## config.mk

```make
export PLATFORM = asap7
export DESIGN_NAME = mult_error_monitor
export DESIGN_NICKNAME = d
export VERILOG_FILES = /design/src/rtl/mult_pkg.sv /design/src/rtl/abs_diff.sv /design/src/rtl/mult_error_monitor.sv
export SDC_FILE = /design/constraint.sdc
export NUM_CORES = 1
export LEC_CHECK = 0
export ABC_AREA = 1
export BUFFER_PORTS_ARGS = -buffer_cell BUFx2_ASAP7_75t_R
export CAP_MARGIN = 10
export CORE_UTILIZATION = 45
export CORNER = BC
export CTS_BUF_LIST = BUFx8_ASAP7_75t_R
export CTS_CLUSTER_SIZE = 24
export DETAILED_ROUTE_END_ITERATION = 6
export PLACE_DENSITY = 0.68
export SKIP_CTS_REPAIR_TIMING = 1
export SLEW_MARGIN = 25
export SYNTH_ARGS = -nofsm -noshare
export SYNTH_HDL_FRONTEND = slang
export SYNTH_SLANG_ARGS = --single-unit
```

## constraint.sdc

```tcl
# times in ps, capacitances in fF
create_clock -name clk -period 230 [get_ports clk]
set_clock_uncertainty 5 [all_clocks]
set_input_delay 23 -clock clk [delete_from_list [all_inputs] [get_ports clk]]
set_output_delay 23 -clock clk [all_outputs]
set_load 2 [all_outputs]
```

## src/rtl/mult_pkg.sv

```systemverilog
// Shared definitions for the multiplier error monitor: default operand width and FSM encoding.
package mult_pkg;

    localparam int unsigned W_DEFAULT = 3;

    typedef logic [1:0] state_t;

    localparam state_t StIdle = 2'd0;
    localparam state_t StRun  = 2'd1;
    localparam state_t StDone = 2'd2;

endpackage

```

## src/rtl/abs_diff.sv

```systemverilog
// Unsigned absolute difference of two 2W-bit products, plus an inequality flag.
module abs_diff
    import mult_pkg::*;
#(
    parameter int unsigned W = W_DEFAULT
) (
    input  logic [2*W-1:0] a,
    input  logic [2*W-1:0] b,
    output logic [2*W-1:0] ed,
    output logic           neq
);

    always_comb begin
        neq = (a != b);
        // Subtract in the order that cannot wrap.
        ed  = (a > b) ? (a - b) : (b - a);
    end

endmodule

```

## src/rtl/mult_error_monitor.sv

```systemverilog
// Compares a multiplier's products against golden ones over a run of N_SAMPLES samples and
// reports mismatch count, summed and maximum absolute error through a 2-stage pipeline.
module mult_error_monitor
    import mult_pkg::*;
#(
    parameter int unsigned W         = W_DEFAULT,
    parameter int unsigned N_SAMPLES = 64,
    localparam int unsigned CW       = $clog2(N_SAMPLES + 1),
    localparam int unsigned SW       = 2 * W + CW
) (
    input  logic            clk,
    input  logic            rst_n,
    input  logic            start,
    input  logic            in_valid,
    input  logic [2*W-1:0]  y_dut,
    input  logic [2*W-1:0]  y_ref,
    output logic            busy,
    output logic            done,
    output logic [CW-1:0]   err_count,
    output logic [SW-1:0]   sum_ed,
    output logic [2*W-1:0]  max_ed
);

    state_t         state_q, state_d;
    logic [CW-1:0]  cnt_q, cnt_d;
    logic           s1_valid_q, s1_valid_d;
    logic           s1_last_q, s1_last_d;
    logic           s1_neq_q, s1_neq_d;
    logic [2*W-1:0] s1_ed_q, s1_ed_d;
    logic           acc_last_q, acc_last_d;
    logic [CW-1:0]  err_q, err_d;
    logic [SW-1:0]  sum_q, sum_d;
    logic [2*W-1:0] max_q, max_d;

    logic [2*W-1:0] ed;
    logic           neq;
    logic           accept;
    logic           enter_run;

    abs_diff #(
        .W(W)
    ) u_abs_diff (
        .a  (y_dut),
        .b  (y_ref),
        .ed (ed),
        .neq(neq)
    );

    always_comb begin
        enter_run = start && (state_q != StRun);
        accept    = (state_q == StRun) && in_valid && (cnt_q < CW'(N_SAMPLES));

        state_d = state_q;
        unique case (state_q)
            StIdle:  if (start) state_d = StRun;
            StRun:   if (acc_last_q) state_d = StDone;
            StDone:  if (start) state_d = StRun;
            default: state_d = StIdle;
        endcase

        cnt_d = cnt_q;
        if (enter_run) begin
            cnt_d = '0;
        end else if (accept) begin
            cnt_d = cnt_q + CW'(1);
        end

        // Stage 1: capture the error of an accepted sample.
        s1_valid_d = accept;
        s1_last_d  = accept && (cnt_q == CW'(N_SAMPLES - 1));
        s1_ed_d    = accept ? ed : s1_ed_q;
        s1_neq_d   = accept ? neq : s1_neq_q;

        // Stage 2: accumulate; acc_last flags that the final sample has just landed.
        err_d      = err_q;
        sum_d      = sum_q;
        max_d      = max_q;
        acc_last_d = 1'b0;
        if (enter_run) begin
            err_d = '0;
            sum_d = '0;
            max_d = '0;
        end else if (s1_valid_q) begin
            err_d      = err_q + CW'(s1_neq_q);
            sum_d      = sum_q + SW'(s1_ed_q);
            max_d      = (s1_ed_q > max_q) ? s1_ed_q : max_q;
            acc_last_d = s1_last_q;
        end
    end

    always_ff @(posedge clk or negedge rst_n) begin
        if (!rst_n) begin
            state_q    <= StIdle;
            cnt_q      <= '0;
            s1_valid_q <= 1'b0;
            s1_last_q  <= 1'b0;
            s1_ed_q    <= '0;
            s1_neq_q   <= 1'b0;
            acc_last_q <= 1'b0;
            err_q      <= '0;
            sum_q      <= '0;
            max_q      <= '0;
        end else begin
            state_q    <= state_d;
            cnt_q      <= cnt_d;
            s1_valid_q <= s1_valid_d;
            s1_last_q  <= s1_last_d;
            s1_ed_q    <= s1_ed_d;
            s1_neq_q   <= s1_neq_d;
            acc_last_q <= acc_last_d;
            err_q      <= err_d;
            sum_q      <= sum_d;
            max_q      <= max_d;
        end
    end

    assign busy      = (state_q == StRun);
    assign done      = (state_q == StDone);
    assign err_count = err_q;
    assign sum_ed    = sum_q;
    assign max_ed    = max_q;

endmodule

```

After elaboration in Yosys (flattened, before gate mapping). Cells that the tools add are included.

Memories: 0. Bits in latches: 0. Logic and storage cells: 51. Flip-flop bits (word level): 45. Bits in writable memories: 0. Memory bits (read-only): 0. Input bits: 16. Output and inout port bits: 28.

Muxes and demuxes: 15. Eq/ne operators: 7. Shifts and indexed selects: 0. Div/mod/pow operators: 0. Magnitude comparators: 3. Multiply operators: 0. Add/sub/neg operators: 5. Bitwise logic cells: 0. Reduce and logical (&&, ||, !) cells: 11.

Operators by type and width (number): 2-to-1 mux 7 bit (4); 2-to-1 mux 13 bit (2); 2-to-1 mux 6 bit (4); adder 13 x 6 -> 13 bit (1); > comparator 6 bit (2); subtractor 6 bit (2); adder 7 x 1 -> 7 bit (1); adder 7 x 1 -> 7 bit, second input constant (1); equality test 7 x 6 -> 1 bit, second input constant (1); < comparator 7 bit, second input constant (1); != test 2 x 1 -> 1 bit, second input constant (3); != test 6 bit (1); nonzero test 2 bit (3); logical AND 1 bit (4); 2-to-1 mux 2 bit (2); case mux 2 bit (2 select lines) (1); AND reduction 2 bit (2); equality test 2 x 1 -> 1 bit, second input constant (1); equality test 2 bit, second input constant (1); zero test 2 bit (1); 2-to-1 mux 1 bit (2); OR reduction 2 bit (1).

Depth between registers and ports, before layout. Gate-level depths: netlist of the first run.

Depth in word-level cells: 5. Depth in mapped cells: 10. Depth with buffers taken out: 10.

Modules after synthesis. From an unflattened synthesis of the first run, not the netlist that was laid out.

Cells, all modules: 398. Area, all modules: 52.109 um^2.

Modules (own cells, without submodules): mult_error_monitor (area an instance 42.355 um^2, sequential area each 17.059 um^2, cells an instance 302, instances 1); abs_diff (area an instance 9.754 um^2, sequential area each 0.000 um^2, cells an instance 96, instances 1).

Worst setup path before layout of the first run. OpenSTA, ideal clock, no wires.

Path kind: register -> register. From: register s1_valid_q. To: register err_q[5], in the netlist err_count[5]. Path slack: 36.5 ps. Setup time: 14.8 ps. Buffers on the path: 0. Data required time: 210.2 ps. Stages on the path, launching flop included: 9. Period minus slack after synthesis: 193.5 ps. Arrival: 173.8 ps. Cells stage by stage: DFFASRHQNx1 -> INVx4 -> AND3x2 -> NAND2x2 -> NOR2x2 -> AND2x4 -> NAND2x2 -> NAND2x1 -> AND3x2.

Cells in the longest elaborated chain, start to end: 1.

Ends and longest elaborated chain: start, declared (line mult_error_monitor.sv:26) `logic s1_valid_q, s1_valid_d;`; start signal, assigned (line mult_error_monitor.sv:106) `s1_valid_q <= s1_valid_d;`; nonzero test 2 bit (no source line); end signal, assigned (line mult_error_monitor.sv:111) `err_q <= err_d;`; end, declared (line mult_error_monitor.sv:31) `logic [CW-1:0] err_q, err_d;`.

No other way between the ends. A chain may end at the register's enable or synchronous reset.

Worst setup path after layout of the first run.
From: register s1_ed_q[2]. To: register max_q[4], in the netlist max_ed[4].

Cells in the longest elaborated chain, start to end: 3.

Ends and longest elaborated chain: start, declared (line mult_error_monitor.sv:29) `logic [2*W-1:0] s1_ed_q, s1_ed_d;`; start signal, assigned (line mult_error_monitor.sv:97) `s1_ed_q <= '0;`; start signal, assigned (line mult_error_monitor.sv:108) `s1_ed_q <= s1_ed_d;`; > comparator 6 bit (line mult_error_monitor.sv:86) `max_d = (s1_ed_q > max_q) ? s1_ed_q : max_q;`; nonzero test 2 bit (no source line); AND reduction 2 bit (no source line); end signal, assigned (line mult_error_monitor.sv:113) `max_q <= max_d;`; end, declared (line mult_error_monitor.sv:33) `logic [2*W-1:0] max_q, max_d;`.

No other way between the ends.

==> impl_metrics.tcl, run 1 <==
set metrics [dict create \
    status "complete, no violations" \
    clkLatencyLatePin_ps 37 \
    synth.largest_area_cell "DFFASRHQNx1" \
    cts_tree "built" \
    die-area_um2 155.5 \
    synth_most_common_cell "INVx1" \
    num_vias 3311 \
    cap_violations 0 \
    fp-row-count 38 \
    fin_crit_sh 0.9070 \
    root_buffer "BUFx8" \
    ys.warnings.count 1 \
    slew_viol_final 0 \
    wl_m3_um 443 \
    regArea_um2 17.06 \
    die_y_um 12.47 \
    cts.sinks 45 \
    cts_made_buffers 5 \
    final_nets 492 \
    grt_pass1_wl_um 1402 \
    multiInputGateArea_um2 27.95 \
    drtAntennaViolNets 0 \
    p_per_area_mw_per_mm2 30160 \
    hold_viol 0 \
    crit_type "reg -> reg" \
    grt_overflow 0 \
    tightest_slew_ps 163.7 \
    first_pass_iters 3 \
    rsz0062_at_grt "no" \
    hpwl_um 668.6 \
    dr_wl_m4_um 47 \
    start_kind "flop" \
    hp-class "in -> async" \
    slew_headroom 0.4885 \
    io_pins 44 \
    wl_m2_um 314 \
    cp.arrival_ps 226 \
    setup_viol 0 \
    core_um2 106.9 \
    ys_top_cells_by_area "DFFASRHQNx1, NAND2x1, OAI21x1" \
    routed_via_density 6.020 \
    synthFlopType "DFFASRHQNx1" \
    fill_cells 559 \
    power_mw 1.741 \
    drc 0 \
    diodes 0 \
    cts_htree_levels 2 \
    dr.first_iter.drc_count 44 \
    synth_top_area_frac 0.3458 \
    grt_max_degree 46 \
    crit_required_ps 247 \
    dieWidth_um 12.47 \
    postSynthCellCount 379 \
    end_kind "flop" \
    grt.total_usage 0.07007 \
    area_delta_synth_final_pct 17.06 \
    synthArstFlopShare 1.000 \
    wl_um 837 \
    cts.clk_slew.worst_paths_ps 14 \
    avgSynthCellArea_um2 0.1301 \
    timing.fmax_mhz 4794 \
    fin_tns_setup_ps 0 \
    grt_pass1_vias 3258 \
    initial_core_util 0.4613 \
    clk_path_buf_depth 2 \
    routedWlPerCell_um 1.522 \
    portBuffers 43 \
    gp_congestion 0.5416 \
    worst-path-max-fanout 12 \
    layout_min_cycle_time_ps 208.6 \
    p_leak_nw 29.73 \
    netlist_area_um2 49.32 \
    synth.yosys.seq_area_share 0.3458 \
    ys_types 37 \
    ys_ff_latch 45 \
    drive_above_1_share 0.2806 \
    vdd_drop_max_mv 13.56 \
    yosys-top-cells-count "INVx1, DFFASRHQNx1, NAND2x1" \
]
## routing by layer
metal | track usage | share of wire | up-vias
M7 | 0 | 0 | -
M6 | 0 | 0 | 0
M5 | 0.02491 | 0.037 | 0
M4 | 0.01859 | 0.056 | 34
M3 | 0.1508 | 0.53 | 107
M2 | 0.1469 | 0.38 | 1852
M1 | - | - | 1318
## critical path, stage by stage (launching register included)
cell	delay, ps
DFFASRHQNx1	60
INVx1	14
AO22x1	24
AOI21x1	11
OAI21x1	9
AOI21x1	46
NAND2x1	15
OAI21x1	8
## cells in the final DEF (no fill, tap or decap), types with 2 or more instances in the layout
cell type and count:
OAI21x1 30, NAND2x1 43, AOI22x1 2, BUFx2 44
NAND3x1 3, AND3x2 3, DFFASRHQNx1 45, BUFx8 6
AND2x4 3, INVx1 68, MAJx2 3, OR5x1 2
NOR2x2 14, NAND3x2 2, OR4x1 3, TIEHIx1 45
AO21x1 18, BUFx3 3, XNOR2x1 2, INVx2 11
AND2x2 10, AND3x1 9, AOI21x1 23, FAx1 3
NOR2x1 33, NAND2x2 5, XOR2x2 17, AO22x1 8
OA21x2 6
## per-stage QoR
step | std cells | instance area (um2) | utilization | setup WS (ps) | hold slack, ps
after floorplan | 423 | 51.25 | - | 36.47 | 1.097
after global placement | 541 | 56.45 | 0.5280 | 29.35 | 34.10
after detailed placement | 541 | 56.45 | 0.5280 | 24.30 | 34.83
after CTS | 549 | 57.66 | 0.5393 | 22.54 | -6.700
after global routing | 550 | 57.74 | 0.5400 | 13.65 | 5.758
final | 550 | 57.74 | 0.5400 | 21.40 | 3.967
## power breakdown
part | internal, mW | total [mW] | switching [mW]
sequential | 0.408 | 0.530 | 0.121
combinational | 0.430 | 0.985 | 0.555
clock | 0.123 | 0.227 | 0.104
## registers in the layout, summed over array words and instances (netlist names)
name,flops
acc_last_q,1
state_q,2
s1_ed_q,6
cnt_q,7
s1_valid_q,1
max_ed,6
s1_last_q,1
s1_neq_q,1
err_count,7
sum_ed,13
## cell families (layout without fill, tap and decap cells)
| family | count (synthesis) | in the layout | share of synthesized area |
|---|---|---|---|
| other cells | 1 | 45 | 0.0008868 |
| buf+inv | 85 | 136 | 0.08661 |
| fa+ha+maj | 6 | 6 | 0.02040 |
| compound gates | 88 | 88 | 0.1992 |
| simple gates | 134 | 134 | 0.2814 |
| flops | 45 | 45 | 0.3458 |
| xor+xnor | 20 | 20 | 0.06562 |
## layout make-up
class,count,area share
Multi-Input combinational cell,248,0.4841
Timing Repair Buffer,48,0.06263
Tie cell,45,0.03409
Clock inverter,2,0.002778
Sequential cell,45,0.2955
Inverter,80,0.06439
Clock buffer,6,0.01818
Tap cell,76,0.03838
## worst paths after layout
path,slack [ps],cells after the start,start,end
min in group clk,6,3,start,state_q[0]$_DFFE_PN0P_
hold / removal,4,1,rst_n,err_count[5]$_DFFE_PN0P_
max in group asynchronous,178,1,rst_n,max_ed[1]$_DFFE_PN0P_
setup reg to reg,21,7,s1_ed_q[2]$_DFFE_PN0P_,max_ed[4]$_DFFE_PN0P_
hold reg to reg,37,2,s1_last_q$_DFF_PN0_,acc_last_q$_DFF_PN0_
setup / recovery,21,7,s1_ed_q[2]$_DFFE_PN0P_,max_ed[4]$_DFFE_PN0P_
No activity file was read; power rests on OpenSTA's default activity.
==> run 2, diff against run 1 <==
- CELL_PAD_IN_SITES_DETAIL_PLACEMENT: not set -> 1
- CELL_PAD_IN_SITES_GLOBAL_PLACEMENT: not set -> 1
- PLACE_DENSITY: 0.68 -> 0.81
==> run 2 against run 1 <==
Wire length increased by 9.0%. Sequential power about the same. Die area unchanged. Largest cell class unchanged. Via count decreased by 0.42%. Clock-buffer cell count decreased by 1. Largest power group unchanged. Sequential cell count unchanged.
==> impl_metrics.tcl, run 2 (synthesis results as in run 1) <==
set metrics [dict create \
    hpwl_um 745 \
    vdd_drop_max_mv 12.10 \
    routed_via_density 5.995 \
    fp-row-count 38 \
    fin_tns_setup_ps 0 \
    cts_tree "built" \
    clk_path_buf_depth 2 \
    grt_max_degree 46 \
    grt.total_usage 0.07606 \
    rr_worst_depth 7 \
    dr.first_iter.drc_count 70 \
    end_kind "flop" \
    cap_violations 0 \
    grt_overflow 0 \
    final_common_cell "INVx1" \
    clkLatencyLatePin_ps 38 \
    place_inst 541 \
    status "complete, no violations" \
    cts.sinks 45 \
    fin_crit_sh 0.9082 \
    wl_um 912 \
    placed_area_um2 56.45 \
    r2r_slack_ps 21 \
    wl_m3_um 492 \
    drc 0 \
    max_stage_delay_ps 60 \
    grt_pass1_wl_um 1521 \
    grt_pass1_vias 3315 \
    setup_viol 0 \
    die-area_um2 155.5 \
    p_per_area_mw_per_mm2 30060 \
    initial_core_util 0.4613 \
    final_nets 492 \
    hold_viol 0 \
    reg2reg_to "max_ed[4]$_DFFE_PN0P_" \
    rsz0062_at_grt "no" \
    diodes 0 \
    cp.arrival_ps 227 \
    slew_viol_final 0 \
    dr_wl_m4_um 54 \
    cts_htree_levels 2 \
    io_pins 44 \
    power_mw 1.732 \
    cp_cell_sequence "INVx1, AO22x1, AOI21x1, OAI21x1, AOI21x1, NAND2x1, OAI21x1" \
    timing.fmax_mhz 4788 \
    root_buffer "BUFx8" \
    drive_above_1_share 0.2785 \
    final_cell_mix "INVx1, DFFASRHQNx1, TIEHIx1" \
    r2r_start "s1_ed_q[2]$_DFFE_PN0P_" \
    area_delta_synth_final_pct 16.82 \
    start_kind "flop" \
    layout_min_cycle_time_ps 208.9 \
    crit_required_ps 248 \
    finalNonFillerCells 550 \
    portBuffers 43 \
    worst-path-max-fanout 12 \
    cts_made_buffers 5 \
    drtAntennaViolNets 0 \
    crit_type "reg -> reg" \
    hp-class "in -> async" \
    die_y_um 12.47 \
    wl_m2_um 334 \
    num_vias 3297 \
    core_um2 106.9 \
    cpMaxStageDelayCell "DFFASRHQNx1" \
    utilization 0.5389 \
    final_cell_area_um2 57.62 \
    routedWlPerCell_um 1.658 \
    tightest_slew_ps 152.5 \
    largest_reg_flops 13 \
    dieWidth_um 12.47 \
    cts.clk_slew.worst_paths_ps 14 \
    slew_headroom 0.5236 \
    gp_congestion 0.5318 \
    cp-startpoint "s1_ed_q[2]$_DFFE_PN0P_" \
    first_pass_iters 3 \
    p_leak_nw 29.61 \
]
[run 2: cell count changes in the layout (fill, tap and decap cells not counted)]
| cell | delta |
|---|---|
| BUFx8 | -1 |
| INVx2 | -1 |
| INVx3 | +1 |
| INVx1 | +1 |
[run 2: worst max-delay path: cells and delay by family, from the launching register on]
family,cells,cell delay (ps)
AND/OR/NAND/NOR,1,15
flip-flops,1,60
AO/OA/AOI/OAI,5,97
buffers and inverters,1,15
[run 2: metal layers]
layer,vias to the layer above,global-route usage,share of wire
M1,1321,-,-
M2,1844,0.1585,0.37
M3,101,0.1695,0.54
M4,31,0.01675,0.059
M5,0,0.02409,0.034
M6,0,0,0
M7,-,0,0
[run 2: worst max-delay path by stage]
stage / to / slack [ps] / cells past startpoint
CTS: max_ed[1]$_DFFE_PN0P_ / 21 / 7
finish: max_ed[4]$_DFFE_PN0P_ / 21 / 7
global route: max_ed[4]$_DFFE_PN0P_ / 15 / 7
detailed placement: max_ed[1]$_DFFE_PN0P_ / 22 / 7
global placement: max_ed[0]$_DFFE_PN0P_ / 29 / 7
floorplan: err_count[5]$_DFFE_PN0P_ / 36 / 8
[run 2: per-stage QoR]
stage	setup WS [ps]	hold WS (ps)
2_1_floorplan	36.47	1.097
5_1_grt	14.56	6.974
4_1_cts	21.04	-5.426
3_3_place_gp	28.87	34.07
3_5_place_dp	22.15	35.60
6_report	21.12	5.018
[run 2: final cells by class]
class	instances	area [um2]
well taps	76	2.216
fillers	812	49.31
repair buffers	48	3.616
clock inverters	3	0.2187
multi-input cells	248	27.95
tie cells	45	1.968
clock buffers	5	0.8748
inverters	80	3.718
flip-flops and latches	45	17.06
[run 2: power by group]
group / internal [mW] / leakage [nW] / switching (mW)
Sequential: 0.408 / 4.99 / 0.123
Clock: 0.106 / 0.908 / 0.108
Combinational: 0.430 / 23.7 / 0.558
==> run 3, diff against run 2 <==
==> constraint.sdc (replaced) <==
# times in ps, capacitances in fF
create_clock -name clk -period 230 [get_ports clk]
set_clock_uncertainty 5 [all_clocks]
set_input_delay 11.5 -clock clk [delete_from_list [all_inputs] [get_ports clk]]
set_output_delay 11.5 -clock clk [all_outputs]
set_load 2 [all_outputs]
==> run 3 against run 2 <==
Register-to-register slack is essentially flat. Cell count grew 0.55%. Via count grew 1.6%. First-iteration DRC count shrank 13%. Sequential cell count is the same. Non-clock buffer count grew 3. Power grew 0.54%. Design area grew 0.46%. Worst setup slack gained 0.76 ps. Critical endpoint is now max_ed[5]$_DFFE_PN0P_. Highest routed layer unchanged.
==> impl_metrics.tcl, run 3 (synthesis results as in run 1) <==
set metrics [dict create \
    diodes 0 \
    clk_path_buf_depth 2 \
    grt_max_degree 46 \
    regArea_um2 17.06 \
    dieWidth_um 12.47 \
    crit_required_ps 249 \
    die_y_um 12.47 \
    grt_pass1_vias 3358 \
    hold_viol 0 \
    use_m2 0.1653 \
    final_nets 495 \
    cts_htree_levels 2 \
    cts_tree "built" \
    place_inst 541 \
    fp-row-count 38 \
    fin_crit_sh 0.9048 \
    root_buffer "BUFx8" \
    timing.fmax_mhz 4805 \
    dr.first_iter.drc_count 61 \
    area_delta_synth_final_pct 17.35 \
    cp.arrival_ps 227 \
    final_cell_mix "INVx1, BUFx2, DFFASRHQNx1, TIEHIx1, NAND2x1" \
    portBuffers 43 \
    slew_headroom 0.5320 \
    hpwl_um 757.1 \
    cap_violations 0 \
    die-area_um2 155.5 \
    utilization 0.5413 \
    use_m3 0.1739 \
    multiInputGateArea_um2 27.95 \
    drive_above_1_share 0.2851 \
    setup_viol 0 \
    cts.clk_slew.worst_paths_ps 14 \
    cts_made_buffers 5 \
    finalNonFillerCells 553 \
    wl_um 917 \
    drc 0 \
    grt.total_usage 0.07812 \
    hp-class "in -> reg" \
    cts.sinks 45 \
    layout_min_cycle_time_ps 208.1 \
    clkLatencyLatePin_ps 38 \
    worst-path-max-fanout 12 \
    cp-startpoint "s1_ed_q[2]$_DFFE_PN0P_" \
    io_pins 44 \
    slew_viol_final 0 \
    routedWlPerCell_um 1.658 \
    gp_congestion 0.5537 \
    fill_cells 789 \
    tightest_slew_ps 149.8 \
    routed_via_density 6.058 \
    fin_tns_setup_ps 0 \
    final_common_cell "INVx1" \
    r2r_start "s1_ed_q[2]$_DFFE_PN0P_" \
    worstHoldStart "start" \
    drtAntennaViolNets 0 \
    rsz0062_at_grt "no" \
    start_kind "flop" \
    first_pass_iters 3 \
    grt_overflow 0 \
    crit_type "reg -> reg" \
    p_per_area_mw_per_mm2 30090 \
    end_kind "flop" \
    vdd_drop_max_mv 12.20 \
    busiest_layer "M3" \
    core_um2 106.9 \
    num_vias 3350 \
    status "complete, no violations" \
    largest_reg_flops 13 \
    p_leak_nw 29.79 \
    grt_pass1_wl_um 1556 \
    initial_core_util 0.4613 \
    grt_util_m4 0.01780 \
]
run 3: cell count changes in the layout (fill, tap and decap cells not counted):
cell	delta
BUFx2	+3
INVx1	-1
INVx3	-1
INVx2	+1
INVx5	+1
run 3: path summary, 6_finish.rpt:
check	endpoint	slack (ps)	cells after the start
max in group asynchronous	s1_ed_q[2]$_DFFE_PN0P_	184	2
setup / recovery	max_ed[5]$_DFFE_PN0P_	22	7
min in group asynchronous	err_count[5]$_DFFE_PN0P_	9	2
setup reg to reg	max_ed[5]$_DFFE_PN0P_	22	7
hold reg to reg	acc_last_q$_DFF_PN0_	39	2
hold / removal	state_q[1]$_DFFE_PN0P_	2	4
run 3: layer usage:
layer  part of all wire  routed length (um)  vias to the layer above
M1                    -                   -                     1326
M2                 0.37                 341                     1879
M3                 0.54                 495                      116
M4                0.053                  49                       29
M5                0.035                  32                        0
M6                    0                   0                        0
M7                    0                   0                        -
run 3: final cells by class:
cell class,instances,area share
multi-input cells,248,0.4829
clock inverters,3,0.004534
tie cells,45,0.03401
well taps,76,0.03829
clock buffers,5,0.01511
inverters,80,0.06423
flip-flops and latches,45,0.2947
repair buffers,51,0.06625
run 3: power by group:
part | internal [mW] | total (mW) | switching, mW
Clock | 0.107 | 0.219 | 0.111
Combinational | 0.431 | 0.992 | 0.561
Sequential | 0.408 | 0.531 | 0.123
run 3: metrics by stage:
| step | instance area (um2) | power (mW) | worst slack, ps | hold WS [ps] |
|---|---|---|---|---|
| floorplan | 51.25 | 1.367 | 36.47 | -10.40 |
| global placement | 56.45 | 1.514 | 29.51 | 22.72 |
| detailed placement | 56.45 | 1.531 | 23.27 | 23.37 |
| CTS | 57.59 | 1.750 | 19.89 | -18.08 |
| global route | 57.88 | 1.809 | 13.86 | 1.301 |
| finish | 57.88 | 1.742 | 21.89 | 2.277 |
run 3: critical path, stage by stage (launching register included):
cell and delay (ps):
DFFASRHQNx1 60, INVx1 15, AO22x1 24, AOI21x1 11
OAI21x1 9, AOI21x1 46, NAND2x1 16, OAI21x1 8
